--- config.mk ---
export PLATFORM = ihp-sg13g2
export DESIGN_NAME = countdown_timer_60
export DESIGN_NICKNAME = d
export VERILOG_FILES = /design/src/rtl/countdown_timer_60_pkg.sv /design/src/rtl/countdown_timer_60_tick_gen.sv /design/src/rtl/countdown_timer_60.sv
export SDC_FILE = /design/constraint.sdc
export NUM_CORES = 1
export LEC_CHECK = 0
export BUFFER_PORTS_ARGS = -buffer_cell sg13g2_buf_2
export CELL_PAD_IN_SITES_DETAIL_PLACEMENT = 1
export CELL_PAD_IN_SITES_GLOBAL_PLACEMENT = 1
export CORE_MARGIN = 25
export CORE_UTILIZATION = 52
export CTS_BUF_LIST = sg13g2_buf_8
export CTS_CLUSTER_DIAMETER = 60
export DETAILED_ROUTE_END_ITERATION = 8
export PLACE_DENSITY = 0.92
export SLEW_MARGIN = 20
export SYNTH_ARGS = -nofsm -noshare
export SYNTH_HDL_FRONTEND = slang
export SYNTH_SLANG_ARGS = --single-unit
export TNS_END_PERCENT = 100
--- constraint.sdc ---
create_clock -name Clockin -period 3.5 [get_ports Clockin]
set_clock_uncertainty 0.2 [all_clocks]
set_input_delay 0.35 -clock Clockin [delete_from_list [all_inputs] [get_ports Clockin]]
set_output_delay 0.35 -clock Clockin [all_outputs]
set_load 0.02 [all_outputs]
--- src/rtl/countdown_timer_60_pkg.sv ---
// -----------------------------------------------------------------------------
// countdown_timer_60_pkg
// Shared definitions for the 0..59 second countdown timer:
//   - state_t     : controller states (IDLE, RUN, PAUSED, EXPIRED)
//   - MAX_TENS    : largest legal tens digit (5)
//   - MAX_ONES    : largest legal ones digit (9)
//   - clamp_tens / clamp_ones : saturate an out-of-range BCD load digit
// -----------------------------------------------------------------------------
package countdown_timer_60_pkg;

  typedef enum logic [1:0] {
    IDLE    = 2'd0,
    RUN     = 2'd1,
    PAUSED  = 2'd2,
    EXPIRED = 2'd3
  } state_t;

  localparam logic [2:0] MAX_TENS = 3'd5;
  localparam logic [3:0] MAX_ONES = 4'd9;

  // Any tens value above 5 would describe 60+ seconds; saturate to 5.
  function automatic logic [2:0] clamp_tens(input logic [2:0] value);
    return (value > MAX_TENS) ? MAX_TENS : value;
  endfunction

  // Codes 10..15 are not BCD; saturate to 9.
  function automatic logic [3:0] clamp_ones(input logic [3:0] value);
    return (value > MAX_ONES) ? MAX_ONES : value;
  endfunction

endpackage

--- src/rtl/countdown_timer_60_tick_gen.sv ---
// -----------------------------------------------------------------------------
// tick_gen
// One-second prescaler. Counts 0..DIVIDE-1 while Enable is high and raises
// Tick during the cycle in which the count sits at DIVIDE-1, so the owner
// sees the tick on the same edge the counter wraps back to 0.
//
// Ports
//   Clockin : clock, rising edge
//   Reset   : asynchronous active-high reset, count -> 0
//   Enable  : count advances only while high; low holds the current value
//   Zero    : synchronous clear of the count, overrides Enable
//   Tick    : terminal-count indication (combinational from the count)
// -----------------------------------------------------------------------------
module tick_gen #(
  parameter int unsigned DIVIDE = 50000000
) (
  input  logic Clockin,
  input  logic Reset,
  input  logic Enable,
  input  logic Zero,
  output logic Tick
);

  // DIVIDE is at least 2, so $clog2 is at least 1.
  localparam int unsigned CNT_W = $clog2(DIVIDE);
  localparam logic [CNT_W-1:0] LAST = CNT_W'(DIVIDE - 1);

  logic [CNT_W-1:0] count;
  logic             at_last;

  assign at_last = (count == LAST);

  // A pending Zero means the owner is restarting the interval, so a tick in
  // that same cycle is meaningless and is suppressed.
  assign Tick = Enable & ~Zero & at_last;

  always_ff @(posedge Clockin or posedge Reset) begin
    if (Reset) begin
      count <= '0;
    end else if (Zero) begin
      count <= '0;
    end else if (Enable) begin
      count <= at_last ? '0 : count + 1'b1;
    end
  end

endmodule

--- src/rtl/countdown_timer_60.sv ---
// -----------------------------------------------------------------------------
// countdown_timer_60
// BCD countdown timer, 00..59 seconds, one decrement per DIVIDE clocks.
//
// Ports
//   Clockin  : clock, rising edge
//   Reset    : asynchronous active-high reset to IDLE / 00
//   Start    : load-and-run from IDLE/EXPIRED, resume from PAUSED
//   Pause    : halt counting from RUN (digits and prescaler frozen)
//   Clear    : abort to IDLE / 00 from any state (highest priority)
//   LoadTens : BCD tens of start value (values above 5 saturate to 5)
//   LoadOnes : BCD ones of start value (values above 9 saturate to 9)
//   Tens     : remaining seconds, tens digit
//   Ones     : remaining seconds, ones digit
//   Running  : high while in RUN
//   Done     : one-cycle pulse on the edge the count reaches 00
//   Expired  : high while in EXPIRED
//
// All outputs come straight from flops. Running/Expired are registered
// decodes of the next state so they line up with the state register.
// -----------------------------------------------------------------------------
module countdown_timer_60
  import countdown_timer_60_pkg::*;
#(
  parameter int unsigned DIVIDE = 50000000
) (
  input  logic       Clockin,
  input  logic       Reset,
  input  logic       Start,
  input  logic       Pause,
  input  logic       Clear,
  input  logic [2:0] LoadTens,
  input  logic [3:0] LoadOnes,
  output logic [2:0] Tens,
  output logic [3:0] Ones,
  output logic       Running,
  output logic       Done,
  output logic       Expired
);

  state_t     state;
  state_t     state_nxt;
  logic [2:0] tens_nxt;
  logic [3:0] ones_nxt;
  logic       done_nxt;

  logic       tick;
  logic       presc_en;
  logic       presc_zero;
  logic       idle_like;

  logic [2:0] ld_tens;
  logic [3:0] ld_ones;
  logic       ld_zero;
  logic       at_one;

  assign ld_tens   = clamp_tens(LoadTens);
  assign ld_ones   = clamp_ones(LoadOnes);
  assign ld_zero   = (ld_tens == 3'd0) && (ld_ones == 4'd0);

  // The tick that is about to be consumed takes the count from 01 to 00.
  assign at_one    = (Tens == 3'd0) && (Ones == 4'd1);

  assign idle_like = (state == IDLE) || (state == EXPIRED);

  // The prescaler only runs in RUN, so in PAUSED it keeps its partial
  // interval and a resume finishes that interval rather than restarting it.
  assign presc_en   = (state == RUN);
  assign presc_zero = Clear | (Start & idle_like);

  tick_gen #(
    .DIVIDE(DIVIDE)
  ) u_tick_gen (
    .Clockin(Clockin),
    .Reset  (Reset),
    .Enable (presc_en),
    .Zero   (presc_zero),
    .Tick   (tick)
  );

  // ---------------------------------------------------------------------------
  // State and output registers
  // ---------------------------------------------------------------------------
  always_ff @(posedge Clockin or posedge Reset) begin
    if (Reset) begin
      state   <= IDLE;
      Tens    <= 3'd0;
      Ones    <= 4'd0;
      Running <= 1'b0;
      Done    <= 1'b0;
      Expired <= 1'b0;
    end else begin
      state   <= state_nxt;
      Tens    <= tens_nxt;
      Ones    <= ones_nxt;
      Running <= (state_nxt == RUN);
      Done    <= done_nxt;
      Expired <= (state_nxt == EXPIRED);
    end
  end

  // ---------------------------------------------------------------------------
  // Next-state logic. Clear beats Start beats Pause everywhere.
  // ---------------------------------------------------------------------------
  always_comb begin
    state_nxt = state;
    if (Clear) begin
      state_nxt = IDLE;
    end else begin
      case (state)
        IDLE, EXPIRED: begin
          if (Start) begin
            state_nxt = ld_zero ? EXPIRED : RUN;
          end
        end
        RUN: begin
          // Reaching 00 wins over a simultaneous Pause. A Start in RUN is
          // ignored but, being higher priority, also masks a Pause.
          if (tick && at_one) begin
            state_nxt = EXPIRED;
          end else if (!Start && Pause) begin
            state_nxt = PAUSED;
          end
        end
        PAUSED: begin
          if (Start) begin
            state_nxt = RUN;
          end
        end
        default: state_nxt = IDLE;
      endcase
    end
  end

  // ---------------------------------------------------------------------------
  // Next-output logic: digit load / decrement and the Done pulse.
  // ---------------------------------------------------------------------------
  always_comb begin
    tens_nxt = Tens;
    ones_nxt = Ones;
    done_nxt = 1'b0;
    if (Clear) begin
      tens_nxt = 3'd0;
      ones_nxt = 4'd0;
    end else begin
      case (state)
        IDLE, EXPIRED: begin
          if (Start) begin
            tens_nxt = ld_tens;
            ones_nxt = ld_ones;
            // A 00 load expires immediately and still reports completion.
            done_nxt = ld_zero;
          end
        end
        RUN: begin
          // A tick always applies in RUN, including alongside a Pause.
          if (tick) begin
            if (Ones != 4'd0) begin
              ones_nxt = Ones - 4'd1;
            end else begin
              ones_nxt = MAX_ONES;
              tens_nxt = Tens - 3'd1;
            end
            done_nxt = at_one;
          end
        end
        default: begin
          tens_nxt = Tens;
          ones_nxt = Ones;
        end
      endcase
    end
  end

endmodule

==> flow_summary.ini, run 1 <==
[logic_synthesis]
ys_warn_count = 1
syn_area_um2 = 3963
ys_seq_area_frac = 0.4698
ys_ff_latch = 38
synth.distinct_cells = 28
synth_fp_nets = 276
synth_cells = 264
avgSynthCellArea_um2 = 15.01

[placed_design]
port_buffers = 21
dp.cells = 290
hpwlAfterDp_um = 6177
gp_congestion = 0.4423

[timing]
hold_viol = 0
slew_violations = 0
fin_crit_sh = 0.5957
worstMarginPinSlew_ns = 0.3648
max_freq_ghz = 0.4797
slew_headroom = 0.8545
finalCriticalPeriod_ns = 2.085
drv_fanout = 0
tns_ns = 0
finalSetupViolations = 0
rsz0062_at_grt = no

[detailed_routing]
num_vias = 2019
via_per_inst = 6.708
ant_nets = 0
finalWirelength_um = 8061
drtIter0Drc = 144
metal2Wirelength_um = 4427
wire_per_inst_um = 26.78
drc_errors = 0
wl_metal3_um = 3411
wl_metal4_um = 222
firstDrtPassIters = 4

[clock_tree]
tritoncts = built
clk_pin_slew_ns = 0.03
holdBufCountCts = 0
insertion_delay_ns = 0.17
cts_made_buffers = 9
clock-root-buffer = buf_8
cts_max_level = 3
cts.sinks = 38
cts_setup_buffers = 0
post_cts_resized = 0
ctsLongestPathBuffers = 2

[critical_path]
max_stage_delay_ns = 0.36
worstPathMaxFanout = 7
cp_slowest_cell = a21oi_1
cp.required_ns = 3.35
crit_type = register to register
critPathArrivalTime_ns = 1.94
worst-path-buf-inv = 1
cp_cell_sequence = nand4_1 > nor2_1 > nand4_1 > a21oi_1 > buf_1 > nor2_1
setup.worst_path.start_class = register
endpoint_kind = register
cp_top_family = simple AND/OR/NAND/NOR gates

[die]
fp.dieH_um = 137.3
initial_core_util = 0.5515
rows = 22
taps = 0
fp.dieW_um = 137.3
io_pins = 22
core_um2 = 7185
die_area_um2 = 18850

[cells_and_area]
stdcell_count = 301
antenna_cells = 0
drive_above_1_share = 0.1063
nets = 313
n_fill_cell = 495
layout_common_cells = dfrbpq_1 (38), nor2_1 (38), o21ai_1 (26), buf_2 (21), nand2_1 (20)
ff_latch_area_um2 = 1862
area_delta_synth_final_pct = 11.31
multi_input_area_um2 = 1965

[pwr]
swShare = 0.1751
power.density_nw_per_um2 = 225.2
intPower_uw = 819.3
seq_power_share = 0.616
p_switching_uw = 174.0
pwr-share-comb = 0.076
leakage_nw = 158.7
power.total_uw = 993.5
ir_drop_v = 0.001729
p_clk_frac = 0.308

[global_route]
antenna_found_initial = 0
grt_pass1_wl_um = 12890
grt.total_usage = 0.05944
grt.overflow.total = 0
grt_pass1_vias = 2068
grt_max_degree = 9

[hold_path]
hold_path.class = register to register

[run_status]
status = complete, no violations

[job]
cap_violations = 0
==> layout make-up <==
| type | instances | area share |
|---|---|---|
| Inverter | 14 | 0.01728 |
| Sequential cell | 38 | 0.4220 |
| Clock buffer | 9 | 0.04813 |
| Timing Repair Buffer | 34 | 0.06458 |
| Clock inverter | 2 | 0.002468 |
| Multi-Input combinational cell | 204 | 0.4455 |
==> metrics by stage <==
step                      worst slack, ns  hold slack, ns  cell area [µm²]  utilization
after global placement              1.495         0.08705             4188       0.5828
after floorplan                     1.877         0.07211             3963            -
after global routing                1.312          0.1328             4411       0.6139
after detailed placement            1.479          0.1016             4188       0.5828
final                               1.415         0.09834             4411       0.6139
after CTS                           1.467          0.1094             4411       0.6139
==> routing by layer <==
layer,track usage,share of wire,vias up
Metal5,0,0,-
Metal4,0.0009443,0.028,0
Metal3,0.08998,0.42,52
Metal2,0.1542,0.55,939
Metal1,-,-,1028
==> synth_stat cells <==
library cell	instances	share of area
dfrbpq_1	38	0.47
nor2_1	38	0.070
o21ai_1	26	0.060
nand2_1	20	0.037
a21oi_1	19	0.043
inv_1	14	0.019
nand3_1	12	0.027
nand4_1	12	0.033
xor2_1	12	0.044
nor3_1	11	0.025
nor4_1	10	0.027
and2_1	7	0.016
buf_1	7	0.013
nand2b_1	7	0.016
a21o_1	4	0.013
nand3b_1	4	0.013
or2_1	4	0.0092
xnor2_1	4	0.015
a22oi_1	3	0.0082
mux2_1	2	0.0092
nor2b_1	2	0.0046
or4_1	2	0.0073
a221oi_1	1	0.0037
and3_1	1	0.0032
and4_1	1	0.0037
buf_2	1	0.0023
nor4_2	1	0.0055
or2_2	1	0.0027
==> tightest hold or removal path, stage by stage, from the launching register on <==
cell	delay, ns
dfrbpq_1	0.18
a21oi_1	0.05
a21oi_1	0.03
==> cell families after synthesis <==
logic type      Yosys count  share of synthesized area
mux                       2                   0.009158
simple gates            133                     0.3004
compound gates           53                     0.1277
xor+xnor                 16                    0.05861
buf+inv                  22                    0.03434
flops                    38                     0.4698
==> state kept, by name (all words and copies together) (netlist names) <==
signal	flops
Ones	4
Done	1
state	2
Expired	1
u_tick_gen.count	26
Running	1
Tens	3
==> power groups by stage <==
stage	clock network (mW)	registers [mW]	logic [mW]
final	0.306	0.612	0.0759
after global routing	0.332	0.613	0.0840
after CTS	0.312	0.612	0.0765
after detailed placement	0	0.617	0.0758
after global placement	0	0.617	0.0743
after floorplan	0	0.619	0.0432
==> final timing paths <==
| check | cells past startpoint | startpoint | slack [ns] | end |
|---|---|---|---|---|
| max | 6 | u_tick_gen.count[0]$_DFFE_PP0P_ | 1.42 | u_tick_gen.count[17]$_DFFE_PP0P_ |
| min | 2 | Tens[2]$_DFFE_PP0P_ | 0.1 | Tens[2]$_DFFE_PP0P_ |
| max reg2reg | 6 | u_tick_gen.count[0]$_DFFE_PP0P_ | 1.42 | u_tick_gen.count[17]$_DFFE_PP0P_ |
| min reg2reg | 2 | Tens[2]$_DFFE_PP0P_ | 0.1 | Tens[2]$_DFFE_PP0P_ |
| max in group asynchronous | 4 | Reset | 2.28 | Done$_DFF_PP0_ |
| min in group asynchronous | 2 | Reset | 0.27 | u_tick_gen.count[2]$_DFFE_PP0P_ |
Note: power is estimated with default switching activity, not from simulation.
==> inputs of run 2 (changes only) <==
CORE_UTILIZATION = 43   (was 52)
PLACE_DENSITY = 0.82   (was 0.92)
clock period = 1.85 ns   (was 3.5 ns; I/O delays follow)
==> run 2 against run 1 <==
Effect of this change:
- sequential cell count stayed put
- final cell count is 4.7% higher
- sequential share of layout area is 1.2 points lower
- via count is 0.15% higher
- wire length is 4.7% higher
- global-route usage is 0.39 points lower
- clock-buffer cell count stayed put
- final area is 2.8% higher
- largest cell class unchanged
- largest power group unchanged
==> flow_summary.ini, run 2 (synthesis results as in run 1) <==
[timing]
rsz0062_at_grt = no
slew_headroom = 0.8568
max_freq_ghz = 0.5891
tns_ns = 0
holdWs_ns = 0.07996
finalSetupViolations = 0
slew_violations = 0
fin_ws_ns = 0.1526
drv_fanout = 0
hold_viol = 0
worstMarginPinSlew_ns = 0.3591
fin_crit_sh = 0.9175
finalCriticalPeriod_ns = 1.697

[critical_path]
cp.required_ns = 1.70
r2r_end = u_tick_gen.count[15]$_DFFE_PP0P_
critPathArrivalTime_ns = 1.55
rr_startpoint = u_tick_gen.count[10]$_DFFE_PP0P_
crit_type = register to register
rrSetupSlack_ns = 0.15
endpoint_kind = register
setup.worst_path.start_class = register
r2r_cells = 7
worstPathMaxFanout = 7

[clock_tree]
clock-root-buffer = buf_8
cts_max_level = 3
cts.sinks = 38
cts_made_buffers = 9
tritoncts = built
insertion_delay_ns = 0.17
ctsLongestPathBuffers = 2
clk_pin_slew_ns = 0.03

[global_route]
grt_pass1_wl_um = 13410
antenna_found_initial = 0
grt_pass1_vias = 2103
grt.total_usage = 0.05556
grt_max_degree = 9
grt.overflow.total = 0

[placed_design]
port_buffers = 21
dp.cells = 300
hpwlAfterDp_um = 6491
dp_slack_ns = 0.04998
place_area_um2 = 4262
gp_congestion = 0.4683

[cells_and_area]
top_register = u_tick_gen.count
final_util = 0.5025
layout_common_cells = dfrbpq_1 (38), nor2_1 (38), o21ai_1 (26), buf_1 (24), buf_2 (22)
stdcell_area_um2 = 4536
reg_top3 = u_tick_gen.count: 26 flops, Ones: 4 flops, Tens: 3 flops
drive_above_1_share = 0.1111
largest_reg_flops = 26
stdcell_count = 315
area_delta_synth_final_pct = 14.47
nets = 327
antenna_cells = 0

[hold_path]
hold_path.class = input pin to register
whs_path_depth = 3
min_to = state[0]$_DFF_PP0_
hp-start = Start

[die]
rows = 25
initial_core_util = 0.4390
taps = 0
fp.dieW_um = 146.0
fp.dieH_um = 146.0
core_um2 = 9027
io_pins = 22
die_area_um2 = 21310

[detailed_routing]
drc_errors = 0
finalWirelength_um = 8440
wl_metal4_um = 66
wire_per_inst_um = 26.79
ant_nets = 0
top_layer_used = Metal4
drtIter0Drc = 141
firstDrtPassIters = 4
wl_metal3_um = 3327
metal2Wirelength_um = 5046
num_vias = 2022
via_per_inst = 6.419

[pwr]
leakage_nw = 263.8
power.density_nw_per_um2 = 417.2
ir_drop_v = 0.004974
power.total_mw = 1.892

[job]
cap_violations = 0

[run_status]
status = complete, no violations
==> run 2: worst max path at each step <==
stage                                             endpoint  slack [ns]  cells after the start                             start
final                     u_tick_gen.count[15]$_DFFE_PP0P_        0.15                      7  u_tick_gen.count[10]$_DFFE_PP0P_
after global routing      u_tick_gen.count[23]$_DFFE_PP0P_        0.01                      8  u_tick_gen.count[12]$_DFFE_PP0P_
after CTS                              Tens[1]$_DFFE_PP0P_        0.04                      6  u_tick_gen.count[12]$_DFFE_PP0P_
after detailed placement               Tens[1]$_DFFE_PP0P_        0.05                      6  u_tick_gen.count[13]$_DFFE_PP0P_
after global placement                 Tens[1]$_DFFE_PP0P_        0.13                      6  u_tick_gen.count[13]$_DFFE_PP0P_
after floorplan           u_tick_gen.count[24]$_DFFE_PP0P_        0.23                      6   u_tick_gen.count[0]$_DFFE_PP0P_
==> run 2: cell type report <==
| type | instances | area (µm²) |
|---|---|---|
| fill | 646 | 4491 |
| clock inverter | 2 | 10.89 |
| inverter | 14 | 76.20 |
| multi-input combinational | 204 | 1970 |
| clock buffer | 9 | 212.3 |
| timing repair buffer | 48 | 404.6 |
| sequential | 38 | 1862 |
==> run 2: timing repair <==
action,4_1_cts,5_1_grt
gates resized for setup,0,1
setup buffers,0,3
hold buffers,1,0
endpoints found under the hold margin,1,0
setup endpoints to repair,0,6
==> run 2: where the power goes <==
part | switching [mW] | internal [mW]
Combinational | 0.0953 | 0.0552
Sequential | 0.0182 | 1.14
Clock | 0.225 | 0.360
Total | 0.338 | 1.55
==> run 2: metal layers <==
layer,up-vias,track usage
Metal1,1057,-
Metal4,0,0
Metal5,-,0
Metal2,946,0.1544
Metal3,19,0.07718
==> run 2: critical path, stage by stage, from the launching register on <==
cell and delay [ns]:
dfrbpq_1 0.21, or2_1 0.14, nor4_1 0.29, nand4_1 0.20
a21oi_1 0.11, buf_1 0.16, buf_1 0.20, nor2_1 0.07
==> inputs of run 3 (changes only) <==
CORE_UTILIZATION = 42   (was 43)
CTS_BUF_LIST = sg13g2_buf_8 sg13g2_buf_16   (was sg13g2_buf_8)
PLACE_DENSITY = 0.8   (was 0.82)
==> run 3 against run 2 <==
Effect of this change:
- final cell count shrank 0.63%
- wire length grew 0.23%
- critical path depth shrank 1
- global-route usage grew 0.092 points
- largest power group unchanged
- setup slack lost 0.036 ns
- sequential share of layout area grew 0.23 points
==> flow_summary.ini, run 3 (synthesis results as in run 1) <==
[run_status]
status = complete, no violations

[critical_path]
cp_num_cells = 6
worst-path-buf-inv = 0
cp_cell_sequence = nand4_1 > or4_1 > nor4_2 > nand4_1 > a21o_1 > a21o_1
endpoint_kind = register
cp_slowest_cell = or4_1
r2r_cells = 6
cp.required_ns = 1.71
crit_type = register to register
worstPathMaxFanout = 5
max_stage_delay_ns = 0.28
cp_top_family = simple AND/OR/NAND/NOR gates
critPathArrivalTime_ns = 1.59
setup.worst_path.start_class = register

[hold_path]
hold_path.class = input pin to register
whs_path_depth = 3

[placed_design]
hpwlAfterDp_um = 6521
place_area_um2 = 4277
gp_congestion = 0.4885
port_buffers = 21

[cells_and_area]
area_delta_synth_final_pct = 13.83
stdcell_area_um2 = 4511
largest_reg_flops = 26
n_fill_cell = 645
reg_top3 = u_tick_gen.count: 26 flops, Ones: 4 flops, Tens: 3 flops
final_util = 0.4947
drive_above_1_share = 0.1118
antenna_cells = 0
nets = 325
layout_common_cells = dfrbpq_1 (38), nor2_1 (38), o21ai_1 (26), buf_1 (24), buf_2 (22)
top_register = u_tick_gen.count

[detailed_routing]
via_per_inst = 6.473
firstDrtPassIters = 4
num_vias = 2026
drtIter0Drc = 136
metal2Wirelength_um = 4560
drc_errors = 0
wire_per_inst_um = 27.03
wl_metal3_um = 3642
ant_nets = 0
finalWirelength_um = 8459
wl_metal4_um = 254

[die]
fp.dieW_um = 147.1
taps = 0
initial_core_util = 0.4346
die_area_um2 = 21650
fp.dieH_um = 147.1
io_pins = 22
rows = 25
core_um2 = 9117

[pwr]
ir_drop_v = 0.003751
p_switching_uw = 334.5
seq_power_share = 0.613
leakage_nw = 274.7
intPower_mw = 1.553
power.total_mw = 1.888
p_clk_frac = 0.307
power.density_nw_per_um2 = 418.5
pwr-share-comb = 0.080
swShare = 0.1772

[timing]
max_freq_ghz = 0.5769
tns_ns = 0
slew_headroom = 0.8702
fin_crit_sh = 0.9370
finalCriticalPeriod_ns = 1.733
finalSetupViolations = 0
slew_violations = 0
hold_viol = 0
worstMarginPinSlew_ns = 0.3254
rsz0062_at_grt = no
drv_fanout = 0

[clock_tree]
ctsLongestPathBuffers = 2
tritoncts = built
holdBufCountCts = 0
cts_setup_buffers = 0
cts_max_level = 3
cts.sinks = 38
cts_made_buffers = 9
clk_pin_slew_ns = 0.03
insertion_delay_ns = 0.17
clock-root-buffer = buf_8

[job]
cap_violations = 0

[global_route]
antenna_found_initial = 0
grt_pass1_vias = 2189
grt_pass1_wl_um = 13680
grt.total_usage = 0.05649
grt.overflow.total = 0
grt_max_degree = 9
==> run 3: cell type report <==
cell class,count,area (µm²),share of cell area
Sequential cell,38,1862,0.4127
Clock inverter,2,10.89,0.002414
Inverter,14,76.20,0.01689
Multi-Input combinational cell,204,1976,0.4381
Clock buffer,9,212.3,0.04706
Timing Repair Buffer,46,373.8,0.08286
==> run 3: final timing paths <==
path	endpoint	start	slack, ns
max in group asynchronous	u_tick_gen.count[19]$_DFFE_PP0P_	Reset	0.94
min in group asynchronous	u_tick_gen.count[17]$_DFFE_PP0P_	Reset	0.20
setup / recovery	u_tick_gen.count[24]$_DFFE_PP0P_	u_tick_gen.count[13]$_DFFE_PP0P_	0.12
hold reg to reg	u_tick_gen.count[6]$_DFFE_PP0P_	u_tick_gen.count[6]$_DFFE_PP0P_	0.10
setup reg to reg	u_tick_gen.count[24]$_DFFE_PP0P_	u_tick_gen.count[13]$_DFFE_PP0P_	0.12
hold / removal	Ones[3]$_DFFE_PP0P_	Clear	0.08
==> run 3: repair_timing <==
action                                 in CTS  in global routing
gates resized for setup                     0                  2
setup endpoints to repair                   0                  7
endpoints found under the hold margin       0                  0
==> run 3: worst register-to-register path: stages (launching register included) <==
cell and delay [ns]:
dfrbpq_1 0.21, nand4_1 0.26, or4_1 0.28, nor4_2 0.20
nand4_1 0.20, a21o_1 0.15, a21o_1 0.11
==> run 3: routing by layer <==
layer / vias to the layer above / GRT usage / part of all wire
Metal5: - / 0 / 0.00012
Metal4: 2 / 0.003395 / 0.030
Metal3: 34 / 0.08523 / 0.43
Metal2: 930 / 0.1447 / 0.54
Metal1: 1060 / - / -
==> run 3: per-stage QoR <==
step           instances  hold slack (ns)  setup slack [ns]
6_report             313          0.07923            0.1166
5_1_grt              313          0.08911          0.002227
4_1_cts              313          0.07600           0.07902
3_5_place_dp         302          0.09430            0.1071
3_3_place_gp         302          0.09407            0.1680
2_1_floorplan        264          0.07211            0.2267
==> run 3: power by group through the flow <==
stage / clock (mW) / combinational [mW] / sequential (mW)
after global routing: 0.630 / 0.168 / 1.16
after floorplan: 0 / 0.0817 / 1.17
after detailed placement: 0 / 0.150 / 1.17
final: 0.579 / 0.151 / 1.16
after CTS: 0.590 / 0.152 / 1.16
after global placement: 0 / 0.147 / 1.17
